`src/rtl/pipeline_pkg.sv`:
```
// Shared definitions for the 16-bit, 8-register pipeline: forwarding selects,
// register-zero constant and the decoded-control bundle carried between stages.
package pipeline_pkg;

  localparam int ALUOP_W  = 3;
  localparam int REG_ZERO = 0;

  typedef enum logic [1:0] {
    FWD_REGFILE = 2'b00,
    FWD_WB      = 2'b01,
    FWD_MEM     = 2'b10
  } fwd_sel_t;

  // Control bundle shared by the ID/EX, EX/MEM and MEM/WB registers.
  typedef struct packed {
    logic               reg_dst;
    logic               alu_src;
    logic [ALUOP_W-1:0] alu_op;
    logic               mem_read;
    logic               mem_write;
    logic               mem_to_reg;
    logic               reg_write;
    logic               valid;
  } ctrl_t;

endpackage

```
`src/rtl/forward_unit.sv`:
```
// Combinational EX-stage operand forwarding select; the nearer writer (MEM)
// beats the older one (WB), and register zero is never forwarded.
module forward_unit
  import pipeline_pkg::*;
#(
  parameter int REG_W = 3
) (
  input  logic             Mem_RegWrite,
  input  logic [REG_W-1:0] Mem_DestReg,
  input  logic             WB_RegWrite,
  input  logic [REG_W-1:0] WB_DestReg,
  input  logic [REG_W-1:0] EX_Rs,
  input  logic [REG_W-1:0] EX_Rt,
  output logic [1:0]       ForwardA,
  output logic [1:0]       ForwardB
);

  logic w_mem_live;
  logic w_wb_live;

  assign w_mem_live = Mem_RegWrite && (Mem_DestReg != REG_W'(REG_ZERO));
  assign w_wb_live  = WB_RegWrite  && (WB_DestReg  != REG_W'(REG_ZERO));

  function automatic fwd_sel_t select_src(input logic [REG_W-1:0] src);
    if (w_mem_live && (Mem_DestReg == src)) return FWD_MEM;
    if (w_wb_live  && (WB_DestReg  == src)) return FWD_WB;
    return FWD_REGFILE;
  endfunction

  // NOTE: every output of an always_comb gets a default first so no latch is inferred.
  always_comb begin
    ForwardA = FWD_REGFILE;
    ForwardB = FWD_REGFILE;
    ForwardA = select_src(EX_Rs);
    ForwardB = select_src(EX_Rt);
  end

endmodule

```
`src/rtl/id_ex_hazard_reg.sv`:
```
// ID/EX pipeline register with load-use stall detection, bubble insertion on
// stall/flush, EX forwarding selects and saturating stall/flush counters.
module id_ex_hazard_reg
  import pipeline_pkg::*;
#(
  parameter int DATA_W = 16,
  parameter int REG_W  = 3,
  parameter int CNT_W  = 16
) (
  input  logic               Clk,
  input  logic               Reset,
  input  logic               ID_RegDst,
  input  logic               ID_ALUSrc,
  input  logic               ID_MemRead,
  input  logic               ID_MemWrite,
  input  logic               ID_MemToReg,
  input  logic               ID_RegWrite,
  input  logic               ID_Valid,
  input  logic [ALUOP_W-1:0] ID_ALUOp,
  input  logic [DATA_W-1:0]  ID_ReadData1,
  input  logic [DATA_W-1:0]  ID_ReadData2,
  input  logic [DATA_W-1:0]  ID_Imm,
  input  logic [REG_W-1:0]   ID_Rs,
  input  logic [REG_W-1:0]   ID_Rt,
  input  logic [REG_W-1:0]   ID_Rd,
  input  logic               Flush,
  input  logic               Mem_RegWrite,
  input  logic [REG_W-1:0]   Mem_DestReg,
  input  logic               WB_RegWrite,
  input  logic [REG_W-1:0]   WB_DestReg,
  output logic               EX_RegDst,
  output logic               EX_ALUSrc,
  output logic               EX_MemRead,
  output logic               EX_MemWrite,
  output logic               EX_MemToReg,
  output logic               EX_RegWrite,
  output logic               EX_Valid,
  output logic [ALUOP_W-1:0] EX_ALUOp,
  output logic [DATA_W-1:0]  EX_ReadData1,
  output logic [DATA_W-1:0]  EX_ReadData2,
  output logic [DATA_W-1:0]  EX_Imm,
  output logic [REG_W-1:0]   EX_Rs,
  output logic [REG_W-1:0]   EX_Rt,
  output logic [REG_W-1:0]   EX_Rd,
  output logic               Stall,
  output logic [1:0]         ForwardA,
  output logic [1:0]         ForwardB,
  output logic [CNT_W-1:0]   StallCount,
  output logic [CNT_W-1:0]   FlushCount
);

  ctrl_t              w_id_ctrl;
  ctrl_t              r_ctrl;
  logic [DATA_W-1:0]  r_rd1;
  logic [DATA_W-1:0]  r_rd2;
  logic [DATA_W-1:0]  r_imm;
  logic [REG_W-1:0]   r_rs;
  logic [REG_W-1:0]   r_rt;
  logic [REG_W-1:0]   r_rd;
  logic [CNT_W-1:0]   r_stall_cnt;
  logic [CNT_W-1:0]   r_flush_cnt;
  logic               w_stall;

  assign w_id_ctrl = '{
    reg_dst:    ID_RegDst,
    alu_src:    ID_ALUSrc,
    alu_op:     ID_ALUOp,
    mem_read:   ID_MemRead,
    mem_write:  ID_MemWrite,
    mem_to_reg: ID_MemToReg,
    reg_write:  ID_RegWrite,
    valid:      ID_Valid
  };

  // Both ID specifiers are compared whether or not the instruction reads them.
  assign w_stall = !Flush && r_ctrl.mem_read && r_ctrl.valid &&
                   (r_rt != REG_W'(REG_ZERO)) &&
                   ((r_rt == ID_Rs) || (r_rt == ID_Rt));

  // NOTE: sequential state uses non-blocking assignments so all flops update together.
  always_ff @(posedge Clk) begin
    if (Reset || Flush || w_stall) begin
      r_ctrl <= '0;
      r_rd1  <= '0;
      r_rd2  <= '0;
      r_imm  <= '0;
      r_rs   <= '0;
      r_rt   <= '0;
      r_rd   <= '0;
    end else begin
      r_ctrl <= w_id_ctrl;
      r_rd1  <= ID_ReadData1;
      r_rd2  <= ID_ReadData2;
      r_imm  <= ID_Imm;
      r_rs   <= ID_Rs;
      r_rt   <= ID_Rt;
      r_rd   <= ID_Rd;
    end
  end

  // Event counters stick at all-ones so a long run never reads as a small count.
  always_ff @(posedge Clk) begin
    if (Reset) begin
      r_stall_cnt <= '0;
      r_flush_cnt <= '0;
    end else begin
      if (w_stall && (r_stall_cnt != '1)) r_stall_cnt <= r_stall_cnt + CNT_W'(1);
      if (Flush && (r_flush_cnt != '1))   r_flush_cnt <= r_flush_cnt + CNT_W'(1);
    end
  end

  forward_unit #(
    .REG_W (REG_W)
  ) u_forward_unit (
    .Mem_RegWrite (Mem_RegWrite),
    .Mem_DestReg  (Mem_DestReg),
    .WB_RegWrite  (WB_RegWrite),
    .WB_DestReg   (WB_DestReg),
    .EX_Rs        (r_rs),
    .EX_Rt        (r_rt),
    .ForwardA     (ForwardA),
    .ForwardB     (ForwardB)
  );

  assign EX_RegDst    = r_ctrl.reg_dst;
  assign EX_ALUSrc    = r_ctrl.alu_src;
  assign EX_MemRead   = r_ctrl.mem_read;
  assign EX_MemWrite  = r_ctrl.mem_write;
  assign EX_MemToReg  = r_ctrl.mem_to_reg;
  assign EX_RegWrite  = r_ctrl.reg_write;
  assign EX_Valid     = r_ctrl.valid;
  assign EX_ALUOp     = r_ctrl.alu_op;
  assign EX_ReadData1 = r_rd1;
  assign EX_ReadData2 = r_rd2;
  assign EX_Imm       = r_imm;
  assign EX_Rs        = r_rs;
  assign EX_Rt        = r_rt;
  assign EX_Rd        = r_rd;
  assign Stall        = w_stall;
  assign StallCount   = r_stall_cnt;
  assign FlushCount   = r_flush_cnt;

endmodule
```
`config.mk`:
```
export PLATFORM = ihp-sg13g2
export DESIGN_NAME = id_ex_hazard_reg
export DESIGN_NICKNAME = d
export VERILOG_FILES = /design/src/rtl/pipeline_pkg.sv /design/src/rtl/forward_unit.sv /design/src/rtl/id_ex_hazard_reg.sv
export SDC_FILE = /design/constraint.sdc
export NUM_CORES = 1
export LEC_CHECK = 0
export BUFFER_PORTS_ARGS = -buffer_cell sg13g2_buf_2
export CORE_MARGIN = 20
export CORE_UTILIZATION = 44
export DETAILED_ROUTE_END_ITERATION = 12
export PLACE_DENSITY = 0.83
export SLEW_MARGIN = 5
export SYNTH_ARGS = -nofsm -noshare
export SYNTH_HDL_FRONTEND = slang
export SYNTH_SLANG_ARGS = --single-unit
```
`constraint.sdc`:
```
create_clock -name Clk -period 1.3 [get_ports Clk]
set_clock_uncertainty 0.15 [all_clocks]
set_input_delay 0.195 -clock Clk [delete_from_list [all_inputs] [get_ports Clk]]
set_output_delay 0.195 -clock Clk [all_outputs]
set_load 0.05 [all_outputs]
```
# After elaboration in Yosys (flattened, before gate mapping)
# Index checks and enable logic that the tools add are counted.
dict set report op_classes {
  add_sub_neg 2
  n_eq_ne 8
  n_mux 14
  n_reduce_logical 19
}
# cell n
set ops {}
lappend ops {{adder 16 x 1 -> 16 bit (second input constant)} 2}
lappend ops {{!= test 16 bit (second input constant)} 2}
lappend ops {{== test 3 bit} 6}
lappend ops {{two-way mux 2 bit} 8}
lappend ops {{logical AND 1 bit} 12}
lappend ops {{nonzero test 3 bit} 3}
lappend ops {{two-way mux 1 bit} 6}
lappend ops {{logical OR 1 bit} 3}
lappend ops {{zero test 1 bit} 1}
dict set report totals {
  ff_bits 99
  out_inout_bits 104
}

# Depth between registers and ports, before layout
# Gate-level depths: netlist of the first run.
dict set report depth {
  word_depth 7
  ltp_mapped 8
  mapped_depth_nobuf 5
}

# By module
# From an unflattened synthesis of the first run, not the netlist that was laid out.
dict set report hier_totals {
  hier_cells 362
  hier_area_um2 7529.8
}
# module instances cells_each area_each_um2 seq_area_each_um2
set by_module_without_submodules {}
lappend by_module_without_submodules {id_ex_hazard_reg 1 340 7226.8 4849.9}
lappend by_module_without_submodules {forward_unit 1 22 303.0 0.0}

# Worst setup path before layout of the first run
# OpenSTA, ideal clock, no wires.
dict set report synth_timing {
  path_type {register to output}
  from {reg r_rt[2] (netlist: EX_Rt[2])}
  to {out ForwardB[0]}
  arrival_ns 1.449
  slack_ns -0.494
  stages_incl_launch_ff 6
  path_buffers 1
  cell_sequence {dfrbpq_1 -> buf_8 -> xnor2_1 -> nand3_1 -> a21oi_1 -> nor3_1}
}
dict set report synth_via {
  elab_chain_cells 6
  word_cells_on_any_way 10
  cone_classes {eq/ne (2); mux (6); reduce/logical (2)}
}
# element line_no
set synth_rtl {}
lappend synth_rtl {{start: declaration} id_ex_hazard_reg.sv:58} ;# logic [REG_W-1:0] r_rt;
lappend synth_rtl {{start signal: assignment} id_ex_hazard_reg.sv:96} ;# r_rt <= ID_Rt;
lappend synth_rtl {{== test 3 bit} forward_unit.sv:26} ;# if (w_wb_live && (WB_DestReg == src)) return FWD_WB;
lappend synth_rtl {{logical AND 1 bit} forward_unit.sv:26}
lappend synth_rtl {{two-way mux 1 bit (2 in a row)} forward_unit.sv:26}
lappend synth_rtl {{two-way mux 2 bit} forward_unit.sv:27} ;# return FWD_REGFILE;
lappend synth_rtl {{two-way mux 2 bit *} forward_unit.sv:26}
lappend synth_rtl {{end: declaration} id_ex_hazard_reg.sv:47} ;# output logic [1:0] ForwardB,
# Mark *: on every way between the ends. The rest lies on a longest branch, timed or not. The select of a mux whose other input is x is not followed.

# Final worst setup path of the first run
dict set report layout_timing {
  from {reg r_rt[0] (netlist: EX_Rt[0])}
  to {reg r_stall_cnt[3] (netlist: StallCount[3])}
}
dict set report layout_via {
  elab_chain_cells 4
  word_cells_on_any_way 7
  cone_classes {eq/ne (2); reduce/logical (5)}
}
# element line_no
set layout_rtl {}
lappend layout_rtl {{== test 3 bit / nonzero test 3 bit (equally long branches)} {id_ex_hazard_reg.sv:78, id_ex_hazard_reg.sv:77}}
lappend layout_rtl {{logical OR 1 bit / logical AND 1 bit (equally long branches)} {id_ex_hazard_reg.sv:78, id_ex_hazard_reg.sv:76}}
lappend layout_rtl {{logical AND 1 bit *} id_ex_hazard_reg.sv:77} ;# (r_rt != REG_W'(REG_ZERO)) &&
lappend layout_rtl {{logical AND 1 bit *} id_ex_hazard_reg.sv:107} ;# if (w_stall && (r_stall_cnt != '1)) r_stall_cnt <= r_stall_cnt + CNT_W'(1);
lappend layout_rtl {{end signal: assignment} id_ex_hazard_reg.sv:107}
lappend layout_rtl {{end: declaration} id_ex_hazard_reg.sv:60} ;# logic [CNT_W-1:0] r_stall_cnt;
# Mark *: on every way between the ends. The rest lies on a longest branch, timed or not.
# A chain may end at the register's enable or synchronous reset.

==> metrics.md, run 1 <==
| Metric | Value |
|---|---|
| Total CTS buffers | 17 |
| Minimum clock period | 1.473 ns |
| Post-synth top cells | 99 x dfrbpq_1, 73 x and2_1, 29 x nor2_1 |
| Post-synthesis sequential area ratio | 0.6412 |
| Max-fanout violation count | 1 |
| Initial antenna violation count | 0 |
| Main synth FF type | dfrbpq_1 |
| Total gr overflow | 0 |
| First-pass GRT wire length | 30.90 mm |
| Pre-CTS WS | -0.1471 ns |
| Max transition margin | 0.9173 |
| Crit-path slowest cell | dfrbpq_2 |
| CP peak stage delay | 0.22 ns |
| Vias/cell | 4.934 |
| Worst Path Required | 1.34 ns |
| GRT Util Overall | 0.09613 |
| Die ar. | 29280 um^2 |
| Crit path max fanout | 5 |
| Sw Ratio | 0.1744 |
| Number of iterations in the first detailed-routing pass | 4 |
| Rows | 33 |
| Critical path capture point type | flop |
| RSZ-0062 raised after global routing | true |
| Clock Power Share | 0.263 |
| Syn Inst Count | 371 |
| WHS Path Cells | 5 |
| Int Power | 5.565 mW |
| Setup ws final | -0.1729 ns |
| Post-DP HPWL | 14.78 mm |
| Critical path, cell by cell | xnor2_1 > nand3_1 > a21oi_2 > buf_4 > buf_8 > nand4_1 > a221oi_1 |
| Routability congestion estimate | 0.5832 |
| Chip height | 171.1 um |
| Util after Layout | 0.7862 |
| First DRT Iteration DRCs | 254 |
| Count leader, synth | dfrbpq_1 |
| Core area | 16290 um^2 |
| Crit Path Category | flop to flop |
| Max Clk Rate | 678.9 MHz |
| Leak pwr | 351.3 nW |
| Max-slew violations | 0 |
| Avg Synthesized Cell Area | 20.39 um^2 |
| Synth area leaders | dfrbpq_1 64%, and2_1 8.8%, xnor2_1 3.6% |
| Cell variety after synth | 31 |
| Hold/Removal Path Class | primary input to flop |
| Sink Count | 99 |
| Routed WL | 21.04 mm |
| Slew at the pin with the worst max-slew slack | 0.2074 ns |
| Largest area contributor in the netlist | dfrbpq_1 |
| Sequential cell fraction of total power | 0.629 |
| Logic pwr share | 0.109 |
| Post-Syn Area | 7564 um^2 |
| Synth warn | 1 |
| Yosys top cell area share | 0.6412 |
| CTS tree | built |
| Antenna diodes | 0 |
| Vias | 4021 |
| Area of the multi-input gates | 2558 um^2 |
| Routed length per placed instance | 25.81 um |
| Total Neg Setup Slack | -8.909 ns |
| I/O Pins | 182 |
| Clock Latency Late Sink | 0.33 ns |
| Max-cap violations | 0 |
| Synth Register Bits | 99 |
| Final cell count without fillers | 815 |
| Peak supply drop | 6.360 mV |
| H-tree depth | 4 |
| DRC viols | 0 |
| Vias in the first global route | 4052 |
| Post-route ant nets | 0 |
| Design area | 12800 um^2 |
| Setup violators final | 87 |
| Clock root cell | buf_4 |
| Tap cells | 0 |
| Switching power | 1.175 mW |
| Clk pin slew, worst setup/hold paths | 0.04 ns |
| Share of cells above drive strength 1 | 0.3215 |
| Placed Area | 10310 um^2 |
| Violated checks | max-fanout violations, negative setup slack |
| Nets@finish | 880 |
| Seq. cell area | 4886 um^2 |
| R2R depth | 7 |
| Fin. Hold Viols | 0 |
| Filler cell count | 600 |
| Die Width | 171.1 um |
| Largest net degree at the start of global routing | 17 |
| Starting Density | 0.4645 |
| Port bufs | 181 |
| Power per cell area | 526.4 nW/um^2 |
| CP arrival | 1.51 ns |
| Placed insts | 702 |
| Final cycle utilization of the critical path | 1.133 |
| Outcome | finished, violations left |
| CP Launch Type | flop |
| Layout area overhead | 69.27% |
| Clk buf depth | 2 |
-- final cells by class --
class	instances	area share
Sequential cell	99	0.3816
Timing Repair Buffer	329	0.3214
Multi-Input combinational cell	247	0.1998
Tie cell	99	0.05611
Clock buffer	19	0.03174
Clock inverter	13	0.005526
Inverter	9	0.003826
-- routing by layer --
metal	GRT usage	wire length, um	vias to the layer above
Metal4	0	560	0
Metal2	0.2886	13160	1834
Metal5	0	0	-
Metal3	0.1170	7317	100
Metal1	-	-	2087
-- critical path: cells and delay by family, from the launching register on --
family / cells / cell delay, ns
compound gates: 2 / 0.33
xor+xnor: 1 / 0.10
buf+inv: 2 / 0.23
flops: 1 / 0.22
simple gates: 2 / 0.30
-- kinds of logic after synthesis --
kind of cell           share of synthesized area
AND/OR/NAND/NOR                           0.2255
buffers and inverters                    0.03214
other                                  0.0009595
AO/OA/AOI/OAI                            0.03550
XOR/XNOR                                 0.04797
flip-flops                                0.6412
multiplexers                             0.01679
-- layout by cell type (no fill, tap or decap), types with 22 or more instances in the layout --
master / Yosys / layout
and2_1: 73 / 73
nor2_1: 29 / 28
dfrbpq_1: 99 / 79
buf_1: 8 / 57
dlygate4sd3_1: 0 / 68
inv_1: 9 / 22
buf_2: 2 / 178
buf_8: 5 / 26
tiehi: 1 / 99
nand3_1: 22 / 22
-- path summary, 6_finish.rpt --
path,start,slack (ns),endpoint
hold reg to reg,StallCount[15],0.18,StallCount[15]
setup reg to reg,EX_Rt[0],-0.17,StallCount[3]
setup / recovery,EX_Rt[0],-0.17,StallCount[3]
hold / removal,Flush,0.13,FlushCount[0]
-- repair_timing --
item | CTS | global route
resized for setup | 59 | 14
pin swaps | 90 | 19
hold buffers | 68 | 0
setup buffers | 8 | 5
endpoints found under the setup margin | 86 | 98
cloned | 0 | 0
hold endpoints to repair | 71 | 0
-- state kept, by name, indices dropped and copies added, names as in the netlist --
signal and count:
EX_Valid 1, EX_ReadData2 16, EX_Rs 3, EX_RegWrite 1
EX_Rt 3, EX_Imm 16, StallCount 16, EX_MemWrite 1
EX_ALUOp 3, EX_Rd 3, FlushCount 16, EX_ReadData1 16
EX_RegDst 1, EX_ALUSrc 1, EX_MemToReg 1, EX_MemRead 1
-- power by group through the flow --
stage | logic (mW) | clock network [mW] | registers [mW]
final | 0.733 | 1.77 | 4.24
after global routing | 0.771 | 1.92 | 4.24
after CTS | 0.701 | 1.80 | 4.23
after detailed placement | 0.476 | 0 | 4.28
after global placement | 0.465 | 0 | 4.28
after floorplan | 0.144 | 0 | 4.42
-- through the flow --
step,power [mW],hold WS (ns)
CTS,6.733,0.09599
global placement,4.743,0.1644
detailed placement,4.756,0.1817
finish,6.741,0.1338
global route,6.929,0.1416
floorplan,4.561,0.1315
(Power assumes the default switching activity.)
==> inputs of run 2 (changes only) <==
--- a/config.mk
+++ b/config.mk
@@ -9,6 +9,8 @@
 export CORE_MARGIN = 20
 export CORE_UTILIZATION = 44
 export DETAILED_ROUTE_END_ITERATION = 12
+export GPL_ROUTABILITY_DRIVEN = 0
+export MAX_ROUTING_LAYER = Metal4
 export PLACE_DENSITY = 0.83
 export SLEW_MARGIN = 5
 export SYNTH_ARGS = -nofsm -noshare
==> run 2 against run 1 <==
Net effect:
- the flow still finishes with violations (max-fanout violations, negative setup slack)
- sequential share of layout area unchanged
- fmax increased by 0.57%
- worst setup slack improved by 0.0083 ns
- worst hold slack got worse by 0.00083 ns
- wire length decreased by 0.16%
- die area unchanged
- final area unchanged
- non-clock buffer count unchanged
- final cell count unchanged
- critical path type unchanged
- largest cell class unchanged
==> metrics.md, run 2 (synthesized netlist as in run 1, its figures left out) <==
| Metric | Value |
|---|---|
| Die ar. | 29280 um^2 |
| Worst hold margin | 0.1330 ns |
| Metal2 Resource Use GR | 0.2876 |
| Crit path max fanout | 5 |
| Final cycle utilization of the critical path | 1.127 |
| Minimum clock period | 1.465 ns |
| Share of cells above drive strength 1 | 0.3215 |
| CTS tree | built |
| GRT Util Overall | 0.1334 |
| Max-cap violations | 0 |
| Total power | 6.741 mW |
| Max-slew violations | 0 |
| Max transition margin | 0.9177 |
| Largest net degree at the start of global routing | 17 |
| Outcome | finished, violations left |
| Tap cells | 0 |
| Hold/Removal Path Class | primary input to flop |
| Initial antenna violation count | 0 |
| Commonest cells after routing, fill and taps aside | 178 x buf_2, 99 x tiehi, 79 x dfrbpq_1 |
| Peak supply drop | 6.313 mV |
| Total CTS buffers | 17 |
| Crit path buf inv count | 2 |
| Placed insts | 702 |
| Routed WL | 21.00 mm |
| Clock Latency Late Sink | 0.33 ns |
| CP delay by family, top | compound AO/OA/AOI/OAI gates |
| Crit Path Category | flop to flop |
| Fin. Hold Viols | 0 |
| Clk buf depth | 2 |
| Post-DP HPWL | 14.78 mm |
| I/O Pins | 182 |
| Slew at the pin with the worst max-slew slack | 0.2063 ns |
| H-tree depth | 4 |
| Layout area overhead | 69.27% |
| Leak pwr | 351.3 nW |
| Metal4 usage | 0 |
| Starting Density | 0.4645 |
| Setup ws final | -0.1645 ns |
| Routed length per placed instance | 25.77 um |
| First DRT Iteration DRCs | 232 |
| Total Neg Setup Slack | -7.979 ns |
| Core area | 16290 um^2 |
| Nets@finish | 880 |
| Vias | 4037 |
| DRC viols | 0 |
| Commonest non-fill, non-tap cell in the layout | buf_2 |
| Vias in the first global route | 4106 |
| Critical path, cell by cell | xnor2_1 > nand3_1 > a21oi_2 > buf_4 > buf_8 > nand4_1 > a221oi_1 |
| Chip height | 171.1 um |
| CP peak stage delay | 0.21 ns |
| Rows | 33 |
| Clk pin slew, worst setup/hold paths | 0.04 ns |
| Max-fanout violation count | 1 |
| Critical path capture point type | flop |
| Total gr overflow | 0 |
| Pre-CTS WS | -0.1471 ns |
| Power per cell area | 526.5 nW/um^2 |
| Max Clk Rate | 682.8 MHz |
| First-pass GRT wire length | 30.95 mm |
| CP Launch Type | flop |
| Worst Path Required | 1.34 ns |
| Violated checks | max-fanout violations, negative setup slack |
| Sink Count | 99 |
| Grt Metal3 use | 0.1174 |
| Port bufs | 181 |
| Antenna diodes | 0 |
| Final cell count without fillers | 815 |
| Die Width | 171.1 um |
| Vias/cell | 4.953 |
| Gr busiest metal | Metal2 |
| Crit-path slowest cell | dfrbpq_2 |
| Post-route ant nets | 0 |
| Number of iterations in the first detailed-routing pass | 4 |
| CP arrival | 1.50 ns |
| Clock root cell | buf_4 |
| RSZ-0062 raised after global routing | true |
| Setup violators final | 87 |
==> run 2: cell counts in the layout (fill, tap and decap cells not counted) <==
Identical to the previous run, type by type.
==> run 2: worst register-to-register path, stage delays in order (launching register included) <==
cell and delay, ns:
dfrbpq_2 0.21, xnor2_1 0.10, nand3_1 0.18, a21oi_2 0.16, buf_4 0.15, buf_8 0.08
nand4_1 0.13, a221oi_1 0.16
==> run 2: path summary, 6_finish.rpt <==
check / from / to / slack (ns) / cells past startpoint
min: Flush / FlushCount[0] / 0.13 / 5
max reg2reg: EX_Rt[0] / StallCount[3] / -0.16 / 7
min reg2reg: StallCount[15] / StallCount[15] / 0.18 / 2
max: EX_Rt[0] / StallCount[3] / -0.16 / 7
==> run 2: through the flow <==
| step | instance area, um^2 | util |
|---|---|---|
| finish | 12800 | 0.7862 |
| detailed placement | 10310 | 0.6329 |
| global placement | 10310 | 0.6329 |
| floorplan | 8357 | - |
| CTS | 12640 | 0.7761 |
| global route | 12800 | 0.7862 |
==> run 2: metal layers <==
layer	wire, um	vias to the layer above	part of all wire
Metal4	663	0	0.032
Metal2	13000	1847	0.62
Metal3	7340	102	0.35
Metal5	0	-	0
Metal1	-	2088	-
==> run 2: layout make-up <==
class | instances | area [um^2]
inverter | 9 | 48.99
clock buffer | 19 | 406.4
tie | 99 | 718.5
clock inverter | 13 | 70.76
multi-input combinational | 247 | 2558
sequential | 99 | 4886
fill | 600 | 3482
timing repair buffer | 329 | 4115
==> run 2: what timing repair did <==
action	in CTS	in global routing
setup buffers	8	5
endpoints found under the setup margin	86	98
hold buffers	68	0
resized for setup	59	14
pin swaps	90	19
endpoints found under the hold margin	71	0
==> run 2: report_power, final <==
group	switching [mW]	internal, mW
Combinational	0.358	0.375
Clock	0.796	0.975
Sequential	0.0220	4.21
Total	1.18	5.56
==> inputs of run 3 (changes only) <==
--- a/config.mk
+++ b/config.mk
@@ -12,6 +12,7 @@
 export GPL_ROUTABILITY_DRIVEN = 0
 export MAX_ROUTING_LAYER = Metal4
 export PLACE_DENSITY = 0.83
+export SETUP_SLACK_MARGIN = 0.05
 export SLEW_MARGIN = 5
 export SYNTH_ARGS = -nofsm -noshare
 export SYNTH_HDL_FRONTEND = slang
==> run 3 against run 2 <==
Net effect:
- the run still ends with max-fanout violations, negative setup slack unresolved
- sequential power about the same
- fmax grew 0.44%
- global-route usage is 0.37 points lower
- wire length shrank 2.4%
- non-clock buffer count rose by 1
- combinational power fell by 11%
- first-iteration DRC count decreased by 7.8%
- final cell count increased by 0.12%
- via count is 1.5% lower
==> metrics.md, run 3 (synthesized netlist as in run 1, its figures left out) <==
| Metric | Value |
|---|---|
| DRC viols | 0 |
| Total CTS buffers | 17 |
| Sw Ratio | 0.1710 |
| Vias | 3976 |
| Clock root cell | buf_4 |
| Filler cell count | 678 |
| Largest net degree at the start of global routing | 17 |
| Commonest non-fill, non-tap cell in the layout | buf_2 |
| Leak pwr | 354.2 nW |
| Die Width | 171.1 um |
| Violated checks | max-fanout violations, negative setup slack |
| Max-slew violations | 0 |
| Final cycle utilization of the critical path | 1.122 |
| Crit path max fanout | 5 |
| Clock Latency Late Sink | 0.34 ns |
| Hold/Removal Path Class | primary input to flop |
| Number of iterations in the first detailed-routing pass | 4 |
| Routed WL | 20.51 mm |
| WHS Path Cells | 5 |
| Int Power | 5.505 mW |
| Total Neg Setup Slack | -7.578 ns |
| Sequential cell fraction of total power | 0.639 |
| Post-route ant nets | 0 |
| Initial antenna violation count | 0 |
| Die ar. | 29280 um^2 |
| Slew at the pin with the worst max-slew slack | 0.1910 ns |
| Max transition margin | 0.9238 |
| Antenna diodes | 0 |
| Core area | 16290 um^2 |
| Worst Path Required | 0.95 ns |
| Logic pwr share | 0.098 |
| CTS tree | built |
| Fin. Hold Viols | 0 |
| Rows | 33 |
| Total gr overflow | 0 |
| I/O Pins | 182 |
| Layout area overhead | 63.20% |
| Port bufs | 181 |
| Minimum clock period | 1.458 ns |
| R2R depth | 9 |
| Outcome | finished, violations left |
| Max-cap violations | 0 |
| Sink Count | 99 |
| Chip height | 171.1 um |
| Peak supply drop | 6.072 mV |
| Post-DP HPWL | 14.89 mm |
| Max-fanout violation count | 1 |
| Total power | 6.641 mW |
| Vias in the first global route | 4039 |
| Tap cells | 0 |
| CP Launch Type | flop |
| Crit Path Category | flop to primary output |
| Starting Density | 0.4645 |
| Critical path capture point type | primary output |
| First-pass GRT wire length | 29.93 mm |
| GRT Util Overall | 0.1297 |
| Share of cells above drive strength 1 | 0.3407 |
| Power per cell area | 537.9 nW/um^2 |
| Commonest cells after routing, fill and taps aside | 189 x buf_2, 99 x tiehi, 72 x and2_1 |
| CP arrival | 1.11 ns |
| Setup violators final | 90 |
| Clk pin slew, worst setup/hold paths | 0.04 ns |
| RSZ-0062 raised after global routing | true |
| Clk buf depth | 2 |
| First DRT Iteration DRCs | 214 |
| Pre-CTS WS | -0.1402 ns |
| Max Clk Rate | 685.8 MHz |
| Routed length per placed instance | 25.13 um |
| Clock Power Share | 0.263 |
| Setup ws final | -0.1581 ns |
| H-tree depth | 4 |
| Switching power | 1.136 mW |
| Nets@finish | 881 |
| Vias/cell | 4.873 |
| Worst hold margin | 0.1142 ns |
[run 3: cell count changes in the layout (fill, tap and decap cells not counted), moves of 3 or more]
cell / before / now
buf_4: 3 / 6
nor3_2: 7 / 11
dfrbpq_1: 79 / 71
buf_16: 16 / 0
nor3_1: 10 / 6
dfrbpq_2: 20 / 28
buf_2: 178 / 189
buf_8: 26 / 29
[run 3: power groups by stage]
stage | logic (mW) | registers (mW) | clock network [mW]
6_report | 0.651 | 4.24 | 1.75
5_1_grt | 0.693 | 4.24 | 1.89
4_1_cts | 0.627 | 4.24 | 1.78
3_5_place_dp | 0.473 | 4.29 | 0
3_3_place_gp | 0.464 | 4.28 | 0
2_1_floorplan | 0.144 | 4.42 | 0
[run 3: through the flow]
stage / utilization / instance area, um^2 / instances
2_1_floorplan: - / 8381 / 469
3_3_place_gp: 0.6320 / 10290 / 694
3_5_place_dp: 0.6320 / 10290 / 694
4_1_cts: 0.7494 / 12210 / 806
5_1_grt: 0.7580 / 12350 / 816
6_report: 0.7580 / 12350 / 816
[run 3: cell type report]
type | count | area [um^2] | share of cell area
Clock inverter | 13 | 70.76 | 0.005732
Multi-Input combinational cell | 247 | 2596 | 0.2103
Timing Repair Buffer | 330 | 3603 | 0.2919
Tie cell | 99 | 718.5 | 0.05820
Sequential cell | 99 | 4901 | 0.3970
Inverter | 9 | 48.99 | 0.003968
Clock buffer | 19 | 406.4 | 0.03292
[run 3: path summary, 6_finish.rpt]
kind / startpoint / endpoint / slack (ns)
worst max-delay path: EX_Rt[2] / Stall / -0.16
worst min-delay path: Flush / EX_Imm[3] / 0.11
worst max register to register: EX_Rt[2] / EX_ReadData1[11] / -0.13
worst min register to register: FlushCount[5] / FlushCount[5] / 0.17
[run 3: critical path, cell delays in order, from the launching register on]
cell	delay, ns
dfrbpq_2	0.23
xnor2_1	0.10
nand3_1	0.14
a21oi_2	0.11
buf_2	0.10
buf_8	0.09
[run 3: per-layer routing]
metal,track usage,up-vias,routed length (um)
Metal5,-,-,0
Metal4,0.002355,0,900
Metal3,0.1145,109,7096
Metal2,0.2768,1778,12510
Metal1,-,2089,-
[run 3: timing repair]
item / in CTS / in global routing
setup buffers: 13 / 12
hold buffers: 68 / 0
resized for setup: 36 / 16
pin swaps: 18 / 26
setup endpoints to repair: 88 / 104
endpoints found under the hold margin: 69 / 0
